$ cat config.mk
export PLATFORM = ihp-sg13g2
export DESIGN_NAME = bw_seq_multiplier_flat
export DESIGN_NICKNAME = d
export VERILOG_FILES = /design/src/rtl/bw_seq_multiplier_pkg.sv /design/src/rtl/bw_seq_multiplier_if.sv /design/src/rtl/bw_seq_multiplier_row_adder.sv /design/src/rtl/bw_seq_multiplier.sv /design/src/flat_wrapper.sv
export SDC_FILE = /design/constraint.sdc
export NUM_CORES = 1
export LEC_CHECK = 0
export BUFFER_PORTS_ARGS = -buffer_cell sg13g2_buf_2
export CAP_MARGIN = 20
export CORE_MARGIN = 18
export CORE_UTILIZATION = 48
export CTS_CLUSTER_SIZE = 7
export DETAILED_ROUTE_END_ITERATION = 12
export GPL_ROUTABILITY_DRIVEN = 0
export GPL_TIMING_DRIVEN = 0
export HOLD_SLACK_MARGIN = 0.08
export PLACE_DENSITY = 0.68
export SYNTH_ARGS = -nofsm -noshare
export SYNTH_HDL_FRONTEND = slang
export SYNTH_SLANG_ARGS = --single-unit
$ cat constraint.sdc
create_clock -name clk -period 2.99 [get_ports clk]
set_input_delay 0.299 -clock clk [delete_from_list [all_inputs] [get_ports clk]]
set_output_delay 0.299 -clock clk [all_outputs]
set_load 0.02 [all_outputs]
$ cat src/rtl/bw_seq_multiplier_pkg.sv
// Shared types and constants for the sequential Baugh-Wooley multiplier.
// Holds the FSM state encoding and the correction-constant helper.
package bw_pkg;

  typedef enum logic [1:0] {
    S_IDLE = 2'd0,
    S_CALC = 2'd1,
    S_DONE = 2'd2
  } state_t;

  // Baugh-Wooley correction constant 2^n + 2^(2n-1); valid for n <= 32.
  function automatic logic [63:0] bw_corr(input int unsigned n);
    bw_corr = (64'd1 << n) | (64'd1 << (2 * n - 1));
  endfunction

endpackage

$ cat src/rtl/bw_seq_multiplier_if.sv
// Operand/product handshake bundle for bw_seq_multiplier.
// master = operand producer / product consumer, slave = multiplier.
interface bw_seq_multiplier_if #(
  parameter int N = 8
);
  logic             in_valid;
  logic             in_ready;
  logic [N-1:0]     a;
  logic [N-1:0]     b;
  logic             out_valid;
  logic             out_ready;
  logic [2*N-1:0]   product;

  modport master (
    output in_valid, a, b, out_ready,
    input  in_ready, out_valid, product
  );

  modport slave (
    input  in_valid, a, b, out_ready,
    output in_ready, out_valid, product
  );
endinterface

$ cat src/rtl/bw_seq_multiplier_row_adder.sv
// Purpose: 2N-bit ripple adder (full_adder chain) folding one shifted row into the accumulator.
// Latency: combinational; carry out of the top bit is dropped (modulo 2^W).
// Backpressure: none, pure datapath.
module full_adder (
  input  logic a,
  input  logic b,
  input  logic cin,
  output logic sum,
  output logic Cout
);
  assign sum  = a ^ b ^ cin;
  assign Cout = (a & b) | (a & cin) | (b & cin);
endmodule

module bw_row_adder #(
  parameter int W = 16
) (
  input  logic [W-1:0] x,
  input  logic [W-1:0] y,
  output logic [W-1:0] s
);
  logic [W-1:0] c;
  logic         cout_unused;

  assign c[0] = 1'b0;

  for (genvar k = 0; k < W; k++) begin : g_fa
    if (k < W - 1) begin : g_mid
      full_adder u_fa (
        .a   (x[k]),
        .b   (y[k]),
        .cin (c[k]),
        .sum (s[k]),
        .Cout(c[k+1])
      );
    end else begin : g_top
      full_adder u_fa (
        .a   (x[k]),
        .b   (y[k]),
        .cin (c[k]),
        .sum (s[k]),
        .Cout(cout_unused)
      );
    end
  end
endmodule

$ cat src/rtl/bw_seq_multiplier.sv
// Purpose: sequential signed NxN Baugh-Wooley multiplier, one partial-product row per clock.
// Latency: out_valid N+1 cycles after accept (1 cycle for a zero operand with BW_SEQ_EARLY_ZERO_EN).
// Backpressure: product held in DONE until out_ready; in_ready only in IDLE.
module bw_seq_multiplier
  import bw_pkg::*;
#(
  parameter int N  = 8,
  parameter int CW = $clog2(N)
) (
  input  logic                 clk,
  input  logic                 rst,
  bw_seq_multiplier_if.slave   bus,
  output logic                 busy
);

  localparam logic [2*N-1:0] CORR = (2 * N)'(bw_corr(N));
  localparam logic [CW-1:0]  LAST = CW'(N - 1);

  state_t          state_q, state_d;
  logic [N-1:0]    a_q, b_q;
  logic [2*N-1:0]  acc_q;
  logic [CW-1:0]   row_q;
  logic [N-1:0]    row_bits;
  logic [2*N-1:0]  row_sh;
  logic [2*N-1:0]  acc_sum;
  logic            in_ready_c, out_valid_c, busy_c;
  logic            zero_op;

  assign zero_op = (bus.a == '0) || (bus.b == '0);

  // Sign-weighted terms (exactly one index at N-1) enter inverted.
  always_comb begin
    row_bits = '0;
    for (int i = 0; i < N; i++) begin
      row_bits[i] = (a_q[i] & b_q[row_q]) ^ ((i == N - 1) != (row_q == LAST));
    end
  end

  assign row_sh = {{N{1'b0}}, row_bits} << row_q;

  bw_row_adder #(.W(2 * N)) u_row_adder (
    .x(acc_q),
    .y(row_sh),
    .s(acc_sum)
  );

  always_ff @(posedge clk or posedge rst) begin
    if (rst) begin
      state_q <= S_IDLE;
    end else begin
      state_q <= state_d;
    end
  end

  always_comb begin
    state_d     = state_q;
    in_ready_c  = 1'b0;
    out_valid_c = 1'b0;
    busy_c      = 1'b0;
    case (state_q)
      S_IDLE: begin
        in_ready_c = 1'b1;
        if (bus.in_valid) begin
`ifdef BW_SEQ_EARLY_ZERO_EN
          state_d = zero_op ? S_DONE : S_CALC;
`else
          state_d = S_CALC;
`endif
        end
      end
      S_CALC: begin
        busy_c = 1'b1;
        if (row_q == LAST) state_d = S_DONE;
      end
      S_DONE: begin
        out_valid_c = 1'b1;
        if (bus.out_ready) state_d = S_IDLE;
      end
      default: state_d = S_IDLE;
    endcase
  end

  always_ff @(posedge clk or posedge rst) begin
    if (rst) begin
      a_q   <= '0;
      b_q   <= '0;
      acc_q <= '0;
      row_q <= '0;
    end else begin
      case (state_q)
        S_IDLE: begin
          if (bus.in_valid) begin
            a_q   <= bus.a;
            b_q   <= bus.b;
            row_q <= '0;
`ifdef BW_SEQ_EARLY_ZERO_EN
            acc_q <= zero_op ? '0 : CORR;
`else
            acc_q <= CORR;
`endif
          end
        end
        S_CALC: begin
          acc_q <= acc_sum;
          row_q <= (row_q == LAST) ? '0 : row_q + CW'(1);
        end
        default: ;
      endcase
    end
  end

  // The operand-zero test only matters to the early-exit build.
  logic zero_op_unused;
  assign zero_op_unused = zero_op;

  assign bus.in_ready  = in_ready_c;
  assign bus.out_valid = out_valid_c;
  assign bus.product   = acc_q;
  assign busy          = busy_c;

endmodule

$ cat src/flat_wrapper.sv
// flat-port wrapper written by rule: the top's interface ports become plain ports
module bw_seq_multiplier_flat import bw_pkg::*;
#(
  parameter int N  = 8,
  parameter int CW = $clog2(N)
)
  (clk, rst, busy, bus_in_valid, bus_a, bus_b, bus_out_ready, bus_in_ready, bus_out_valid, bus_product);
  bw_seq_multiplier_if #(.N(N)) bus_i ();
  input  logic clk;
  input  logic rst;
  output logic busy;
  input wire logic [$bits(bus_i.in_valid)-1:0] bus_in_valid;
  input wire logic [$bits(bus_i.a)-1:0] bus_a;
  input wire logic [$bits(bus_i.b)-1:0] bus_b;
  input wire logic [$bits(bus_i.out_ready)-1:0] bus_out_ready;
  output wire logic [$bits(bus_i.in_ready)-1:0] bus_in_ready;
  output wire logic [$bits(bus_i.out_valid)-1:0] bus_out_valid;
  output wire logic [$bits(bus_i.product)-1:0] bus_product;
  assign bus_i.in_valid = bus_in_valid;
  assign bus_i.a = bus_a;
  assign bus_i.b = bus_b;
  assign bus_i.out_ready = bus_out_ready;
  assign bus_in_ready = bus_i.in_ready;
  assign bus_out_valid = bus_i.out_valid;
  assign bus_product = bus_i.product;
  bw_seq_multiplier #(.N(N), .CW(CW)) u_core (.clk(clk), .rst(rst), .bus(bus_i), .busy(busy));
endmodule
== Word-level counts from Yosys, hierarchy flattened ==
Index checks and enable logic that the tools add are counted.

* Output and inout bits: 19
* Register bits after elaboration: 37
* Word-level logic and storage cells: 152

* Bitwise operators: 119
* Add/sub/neg operators: 1
* Shift-type cells: 1
* Reductions and logical operators: 5
* Equal/unequal tests: 6
* Magnitude comparators: 1
* Mux-type cells: 14

{| class="wikitable"
|+ Operators by type and width
! kind !! number
|-
| $and 1x1->1 || 51
|-
| $xor 1x1->1 || 39
|-
| $pmux 16 s2 || 1
|-
| $or 1x1->1 || 28
|-
| $mux 16 || 1
|-
| $shl 8x3->16 || 1
|-
| $mux 2 || 3
|-
| $mux 3 || 2
|-
| $pmux 2 s3 || 1
|-
| $pmux 3 s2 || 1
|-
| $lt 3x4->1 const B || 1
|-
| $mux 1 || 4
|-
| $ne 2x2->1 const B || 2
|-
| $reduce_and 2->1 || 2
|-
| $add 3x1->3 const B || 1
|-
| $bmux 1 s3 || 1
|-
| $eq 3x3->1 const B || 1
|-
| $reduce_and 3->1 || 1
|-
| $eq 2x1->1 const B || 1
|-
| $eq 2x2->1 const B || 1
|-
| $logic_not 2->1 || 1
|-
| $ne 2x1->1 const B || 1
|-
| $reduce_bool 2->1 || 1
|-
| $not 1->1 || 1
|}

== Logic depth before layout (Yosys ltp) ==
Gate-level depths: netlist of run 1.

* Depth in word-level cells: 50
* Depth in mapped cells: 19
* Depth with buffers taken out: 15

== Cells and area by module ==
Synthesis of run 1 repeated with hierarchy kept, for this count alone.

* Cell total of the unflattened synthesis: 298
* Area, all modules: 4597.0 sq um

{| class="wikitable"
|+ By module, submodules not included
! module !! area each (sq um) !! instances !! cells an instance
|-
| bw_seq_multiplier || 3747.8 || 1 || 217
|-
| full_adder || 52.6 || 16 || 5
|-
| bw_row_adder || 7.3 || 1 || 1
|}

== Worst setup path before layout of run 1 ==
No wires, ideal clock.

* Path type: register to register
* Start: register u_core.row_q[2]
* End: register u_core.acc_q[14] (netlist: u_core.bus.product[14])
* Slack: 0.577 ns
* Cell stages (with the launch flop): 19
* Path buffers: 3
* Arrival: 2.291 ns
* Data required time: 2.868 ns
* Clock period less this slack: 2.413 ns
* Cell sequence: dfrbpq_1 buf_8 mux2_1 nor2_2 nor4_2 buf_8 a21o_1 a22oi_1 a22oi_1 nand4_1 a221oi_1 o21ai_1 a21o_2 a221oi_1 buf_2 a21o_1 nand4_1 and2_1 mux2_1

* Cells in the longest elaborated chain, start to end: 47

{| class="wikitable"
|+ Ends and longest elaborated chain
! element !! RTL line !! text
|-
| start, declared || bw_seq_multiplier.sv:22 || <nowiki>logic [CW-1:0] row_q;</nowiki>
|-
| start signal, assigned || bw_seq_multiplier.sv:105 || <nowiki>row_q <= (row_q == LAST) ? '0 : row_q + CW'(1);</nowiki>
|-
| $bmux 1 s3 || bw_seq_multiplier.sv:35 || <nowiki>row_bits[i] = (a_q[i] & b_q[row_q]) ^ ((i == N - 1) != (row_q == LAST));</nowiki>
|-
| $mux 1 (implied by the code) || bw_seq_multiplier.sv:35 ||
|-
| $and 1x1->1 || bw_seq_multiplier.sv:35 ||
|-
| $xor 1x1->1 || bw_seq_multiplier.sv:35 ||
|-
| $shl 8x3->16 (*) || bw_seq_multiplier.sv:39 || <nowiki>assign row_sh = {{N{1'b0}}, row_bits} << row_q;</nowiki>
|-
| $and 1x1->1 (2 in a row) || bw_seq_multiplier_row_adder.sv:12 || <nowiki>assign Cout = (a & b) | (a & cin) | (b & cin);</nowiki>
|-
| $or 1x1->1 (2 in a row) || bw_seq_multiplier_row_adder.sv:12 ||
|-
| $and 1x1->1 || bw_seq_multiplier_row_adder.sv:12 ||
|-
| [... 26 more ...] || -- ||
|-
| $and 1x1->1 || bw_seq_multiplier_row_adder.sv:12 ||
|-
| $or 1x1->1 (2 in a row) || bw_seq_multiplier_row_adder.sv:12 ||
|-
| $and 1x1->1 || bw_seq_multiplier_row_adder.sv:12 ||
|-
| $or 1x1->1 (2 in a row) || bw_seq_multiplier_row_adder.sv:12 ||
|-
| $and 1x1->1 || bw_seq_multiplier_row_adder.sv:12 ||
|-
| $or 1x1->1 (2 in a row) || bw_seq_multiplier_row_adder.sv:12 ||
|-
| $xor 1x1->1 (*) || bw_seq_multiplier_row_adder.sv:11 || <nowiki>assign sum = a ^ b ^ cin;</nowiki>
|-
| $pmux 16 s2 (*) || bw_seq_multiplier.sv:90 || <nowiki>case (state_q)</nowiki>
|-
| end signal, assigned || bw_seq_multiplier.sv:104 || <nowiki>acc_q <= acc_sum;</nowiki>
|-
| end, declared || bw_seq_multiplier.sv:21 || <nowiki>logic [2*N-1:0] acc_q;</nowiki>
|}

Mark *: on every way between the ends. The rest lies on a longest branch, timed or not. The select of a mux whose other input is x is not followed.
A chain may end at the register's enable or synchronous reset.

== Final worst setup path of run 1 ==
* Start: register u_core.row_q[0]
* End: register u_core.acc_q[14] (netlist: u_core.bus.product[14])

The elaborated chain is that of the path after synthesis.

==> flow_summary.yaml, run 1 <==
grt:
  antenna_found_initial: 0
  grt_max_degree: 9
  busiest_layer: "Metal2"
  grt_overflow: 0
  grt_pass1_vias: 3234
  grt_pass1_wl_um: 20500
  grt_use_metal3_pct: 14.0
  metal4_usage_pct: 1.19
  grt_util_all_layers_pct: 8.93
  grtUsagemetal2_pct: 21.5
clock_network:
  cts_root_buffer: "buf_4"
  cts_buffers: 9
  h-tree-depth: 3
  insertion_delay_ns: 0.23
  clkSinkCount: 37
  cts_tree: "built"
  clock_path_buffers: 2
  clkTransAtPathRegs_ns: 0.05
detailed_routing:
  ant_nets: 0
  wl_um: 14000
  drcViolationCount: 0
  dr.pass1.iters: 5
  routedWlPerCell_um: 26.1
  vias_per_cell: 6.41
  num_vias: 3442
  drt_iter0_drc: 360
die:
  start_util_pct: 48.8
  tap_cells: 0
  die_y_um: 143
  dieArea_um2: 20600
  fp.dieW_um: 143
  core_area_um2: 11300
  pin_count: 39
  rows: 28
run_status:
  status: "finished, violations left"
  violations: "setup timing"
critical_path:
  crit_path_cell_trace: "buf_8 -> buf_16 -> or2_1 -> a22oi_1 -> nand3_1 -> nand4_1 -> nand3_1 -> buf_2 -> a221oi_1 -> a22oi_1 -> buf_1 -> a221oi_1 -> o21ai_1 -> a21o_2 -> a221oi_1 -> buf_2 -> a21o_1 -> nand4_1 -> o21ai_1 -> mux2_1"
  regToRegEndpoint: "u_core.bus.product[14]"
  slowest_stage: "dfrbpq_2"
  critPathCaptureType: "flop"
  cp_common_cell: "a221oi_1"
  crit_buf_inv: 5
  critPathMaxStageDelay_ns: 0.21
  path_class: "reg2reg"
  cpLargestDelayFamily: "compound AO/OA/AOI/OAI gates"
  r2r-start: "u_core.row_q[0]"
  required_ns: 3.10
  critPathMaxFanout: 8
  start_kind: "flop"
  arrival_ns: 3.17
  worstRegToRegCells: 20
  rrSetupSlack_ns: -0.06
timing:
  fanout_violations: 0
  finalWorstSetupSlack_ns: -0.0629
  rsz0062_at_grt: "yes"
  hold_viol: 0
  min_period_over_period_pct: 102
  setup_violations: 3
  drv_slew: 0
  final.min_clock_period_ns: 3.05
  worstMarginPinSlew_ns: 0.344
  slew_headroom_pct: 86.3
  fmax_ghz: 0.328
  finalClockSkew_ns: 0.00855
hold_path:
  hold_start: "bus_out_ready"
  hold_class: "in2reg"
  hold_path_end: "u_core.state_q[1]"
  hold_depth: 3
yosys:
  ys_warn_count: 1
  muxShareOfSynthArea_pct: 8.92
  syn_nets: 421
  yosysTopAreaCellShare_pct: 32.8
  syn_area_per_cell_um2: 13.8
  syn_inst: 401
  synth_compound_area_share_pct: 18.0
  synthTopCellsByArea: "dfrbpq_1 (33%), mux2_1 (7.9%), o21ai_1 (5.1%)"
  synthSimpleGateAreaFrac_pct: 25.5
  seq_area_frac_synth_pct: 32.8
  synth-seq-cells: 37
  synth_top_area_cell: "dfrbpq_1"
  synth_comb_area_leader: "simple AND/OR/NAND/NOR gates"
  syn_area_um2: 5530
  synthXorXnorAreaFrac_pct: 4.20
  synth_flop_cell: "dfrbpq_1"
  ys_types: 35
placed_design:
  dp_slack_ns: -0.249
  dp_hpwl_um: 9810
  io_buffers: 38
layout:
  final_nets: 556
  final-seq-area_um2: 1820
  drive_gt1_share_pct: 19.2
  areaGrowthSynthToFinish_pct: 24.8
  final_util_pct: 60.9
  mostFrequentLayoutCell: "buf_1"
  layout_common_cells: "buf_1 (100), buf_2 (51), dfrbpq_1 (35)"
  num-fill-cells: 608
  multiInputGateArea_um2: 3210
  antenna_cells: 0
run:
  maxCapViolCount: 0
-- cell type report --
type	instances	area share [%]
inverters	27	2.13
multi-input cells	294	46.5
clock inverters	3	0.237
flip-flops and latches	37	26.3
repair buffers	124	16.3
clock buffers	9	1.89
plain buffers	43	6.62
-- per-stage QoR --
stage / TNS (ns) / area, um^2 / hold WS [ns] / cells
2_1_floorplan: 0 / 5530 / 0.299 / 401
3_3_place_gp: 0 / 5880 / 0.311 / 439
3_5_place_dp: -0.600 / 6050 / 0.317 / 463
4_1_cts: 0 / 6460 / 0.243 / 505
5_1_grt: -0.995 / 6900 / 0.232 / 537
6_report: -0.0906 / 6900 / 0.247 / 537
-- worst max path at each step --
stage,start,to,slack [ns],cells after the start
detailed placement,u_core.row_q[1],u_core.bus.product[14],-0.25,20
finish,u_core.row_q[0],u_core.bus.product[14],-0.06,20
global placement,u_core.row_q[1],u_core.bus.product[14],0.14,18
CTS,u_core.row_q[1],u_core.bus.product[14],0.003,20
floorplan,u_core.row_q[2],u_core.bus.product[14],0.58,18
global route,u_core.row_q[0],u_core.bus.product[14],-0.25,20
-- cells in the mapped netlist, types with 9 or more instances --
| library cell | instances |
|---|---|
| dfrbpq_1 | 37 |
| nand2_1 | 36 |
| o21ai_1 | 31 |
| buf_1 | 29 |
| nor2_1 | 28 |
| inv_1 | 27 |
| a21oi_1 | 25 |
| mux2_1 | 24 |
| nand3_1 | 20 |
| a22oi_1 | 16 |
| and2_1 | 15 |
| xnor2_1 | 13 |
| a21o_1 | 11 |
| a221oi_1 | 11 |
| nand4_1 | 11 |
| nand2b_1 | 9 |
-- state kept, by name, indices dropped and copies added (netlist names) --
register	cells
u_core.b_q	8
u_core.row_q	3
u_core.state_q	2
u_core.bus.product	16
u_core.a_q	8
-- repair_timing --
action                     4_1_cts  5_1_grt
pin swaps                       10       40
gates resized for setup         10       37
hold endpoints to repair         0        0
hold buffers                     0        0
setup buffers                   30       35
setup endpoints to repair        3        7
-- per-layer routing --
metal   vias up  wire length, um
Metal5        -               33
Metal2     1548             6780
Metal1     1681                -
Metal3      207             5840
Metal4        6             1350
-- cells by family after synthesis --
| family | Yosys count |
|---|---|
| buf+inv | 70 |
| mux | 26 |
| compound gates | 95 |
| xor+xnor | 16 |
| simple gates | 157 |
| flops | 37 |
-- tightest hold or removal path: stages --
cell	delay, ns
buf_2	0.05
nand2b_1	0.06
o21ai_1	0.04
Power of run 1 is not shown: default switching activity piles up to over one toggle a cycle in this logic, so the estimate is an artifact.
==> run 2, diff against run 1 <==
--- a/config.mk
+++ b/config.mk
@@ -5,16 +5,18 @@
 export SDC_FILE = /design/constraint.sdc
 export NUM_CORES = 1
 export LEC_CHECK = 0
-export BUFFER_PORTS_ARGS = -buffer_cell sg13g2_buf_2
 export CAP_MARGIN = 20
+export CELL_PAD_IN_SITES_DETAIL_PLACEMENT = 1
+export CELL_PAD_IN_SITES_GLOBAL_PLACEMENT = 1
 export CORE_MARGIN = 18
 export CORE_UTILIZATION = 48
 export CTS_CLUSTER_SIZE = 7
 export DETAILED_ROUTE_END_ITERATION = 12
+export DONT_BUFFER_PORTS = 1
 export GPL_ROUTABILITY_DRIVEN = 0
 export GPL_TIMING_DRIVEN = 0
 export HOLD_SLACK_MARGIN = 0.08
-export PLACE_DENSITY = 0.68
+export PLACE_DENSITY_LB_ADDON = 0.1
 export SYNTH_ARGS = -nofsm -noshare
 export SYNTH_HDL_FRONTEND = slang
 export SYNTH_SLANG_ARGS = --single-unit
==> flow_summary.yaml, run 2 (synthesis results as in run 1) <==
layout:
  num-fill-cells: 812
  final-seq-area_um2: 1820
  areaGrowthSynthToFinish_pct: 14.7
  drive_gt1_share_pct: 14.9
  final_nets: 490
  multiInputGateArea_um2: 3230
  layout_common_cells: "buf_1 (72), dfrbpq_1 (34), nand2_1 (31), o21ai_1 (31), inv_1 (30)"
  mostFrequentLayoutCell: "buf_1"
  largest_reg_flops: 16
  final_area_um2: 6340
  instances_no_fill: 471
  antenna_cells: 0
detailed_routing:
  vias_per_cell: 6.77
  ant_nets: 0
  wl_um: 14600
  drcViolationCount: 0
  routedWlPerCell_um: 31.0
  drt_iter0_drc: 273
  num_vias: 3191
  dr.pass1.iters: 4
critical_path:
  required_ns: 3.10
  critPathMaxStageDelay_ns: 0.26
  cpLargestDelayFamily: "compound AO/OA/AOI/OAI gates"
  slowest_stage: "a221oi_1"
  crit_path_cell_trace: "buf_8 -> buf_8 -> nand2b_2 -> nor2_2 -> nor4_2 -> buf_2 -> buf_16 -> a21o_1 -> a22oi_1 -> a22oi_1 -> nand4_1 -> a221oi_1 -> o21ai_1 -> a21o_2 -> a221oi_1 -> buf_2 -> a21o_1 -> nand4_1 -> o21ai_1 -> mux2_1"
  critPathCaptureType: "flop"
  start_kind: "flop"
  crit_buf_inv: 5
  path_class: "reg2reg"
  rrSetupSlack_ns: 0.02
  regToRegEndpoint: "u_core.bus.product[14]"
  critPathMaxFanout: 8
  arrival_ns: 3.08
  worstRegToRegCells: 20
  r2r-start: "u_core.row_q[1]"
timing:
  slew_headroom_pct: 84.3
  fmax_ghz: 0.337
  tns_ns: 0
  rsz0062_at_grt: "yes"
  fanout_violations: 0
  finalClockSkew_ns: 0.0153
  worstMarginPinSlew_ns: 0.393
  setup_violations: 0
  min_period_over_period_pct: 99.2
  hold_viol: 0
  drv_slew: 0
  final.min_clock_period_ns: 2.97
clock_network:
  clkSinkCount: 37
  clkTransAtPathRegs_ns: 0.04
  cts_tree: "built"
  ctsHoldBuffers: 0
  h-tree-depth: 3
  cts_root_buffer: "buf_4"
  clock_path_buffers: 2
  insertion_delay_ns: 0.24
  cts_buffers: 9
die:
  fp.dieW_um: 143
  core_area_um2: 11300
  start_util_pct: 48.8
  dieArea_um2: 20600
  pin_count: 39
  rows: 28
  die_y_um: 143
  tap_cells: 0
placed_design:
  dp_hpwl_um: 10900
  io_buffers: 0
  dp.cells: 425
  placed_cell_area_um2: 5710
grt:
  grt_util_all_layers_pct: 9.52
  grt_overflow: 0
  antenna_found_initial: 0
  grt_pass1_wl_um: 21500
  grt_max_degree: 9
  grt_pass1_vias: 3104
hold_path:
  hold_start: "bus_a[2]"
  hold_depth: 1
  hold_class: "in2reg"
  hold_path_end: "u_core.a_q[2]"
run_status:
  status: "finished clean"
run:
  maxCapViolCount: 0
## run 2: per-layer routing
metal | vias to the layer above | track usage [%] | routed length (um)
Metal1 | 1546 | - | -
Metal2 | 1524 | 24.6 | 7620
Metal3 | 121 | 14.6 | 6220
Metal4 | 0 | 0 | 764
Metal5 | - | 0 | 0
## run 2: final cells by class
| class | instances | share of cell area (%) |
|---|---|---|
| Timing Repair Buffer | 60 | 9.15 |
| Buffer | 41 | 6.61 |
| Clock inverter | 3 | 0.257 |
| Multi-Input combinational cell | 294 | 51.0 |
| Sequential cell | 37 | 28.7 |
| Clock buffer | 9 | 2.06 |
| Inverter | 27 | 2.32 |
## run 2: worst max path at each step
stage	start	endpoint	cells after the start
after floorplan	u_core.row_q[2]	u_core.bus.product[14]	18
after global placement	u_core.row_q[1]	u_core.bus.product[14]	17
after detailed placement	u_core.row_q[1]	u_core.bus.product[14]	20
after CTS	u_core.row_q[1]	u_core.bus.product[14]	20
after global routing	u_core.row_q[1]	u_core.bus.product[14]	20
final	u_core.row_q[1]	u_core.bus.product[14]	20
## run 2: repair_timing
item                                    in CTS  in global routing
setup buffers                                9                 27
resized for setup                           16                 35
pin swaps                                    8                 28
endpoints found under the hold margin        0                  0
endpoints found under the setup margin       4                  4
## run 2: worst reg2reg max path, delay by kind of cell, from the launching register on
kind | cells | stage delay, ns
AOI/OAI and AO/OA | 9 | 1.34
and+or+nand+nor | 5 | 0.66
DFF | 1 | 0.21
muxes | 1 | 0.11
buffers and inverters | 5 | 0.54
## run 2: per-stage QoR
stage | setup WS [ns] | utilization [%] | hold WS, ns
after global routing | -0.160 | 56.0 | 0.163
after CTS | 0.00619 | 52.8 | 0.186
after floorplan | 0.577 | - | 0.299
final | 0.0248 | 56.0 | 0.197
after detailed placement | -0.323 | 50.4 | 0.318
after global placement | 0.156 | 48.8 | 0.311
Power of run 2 is left out for the same reason.
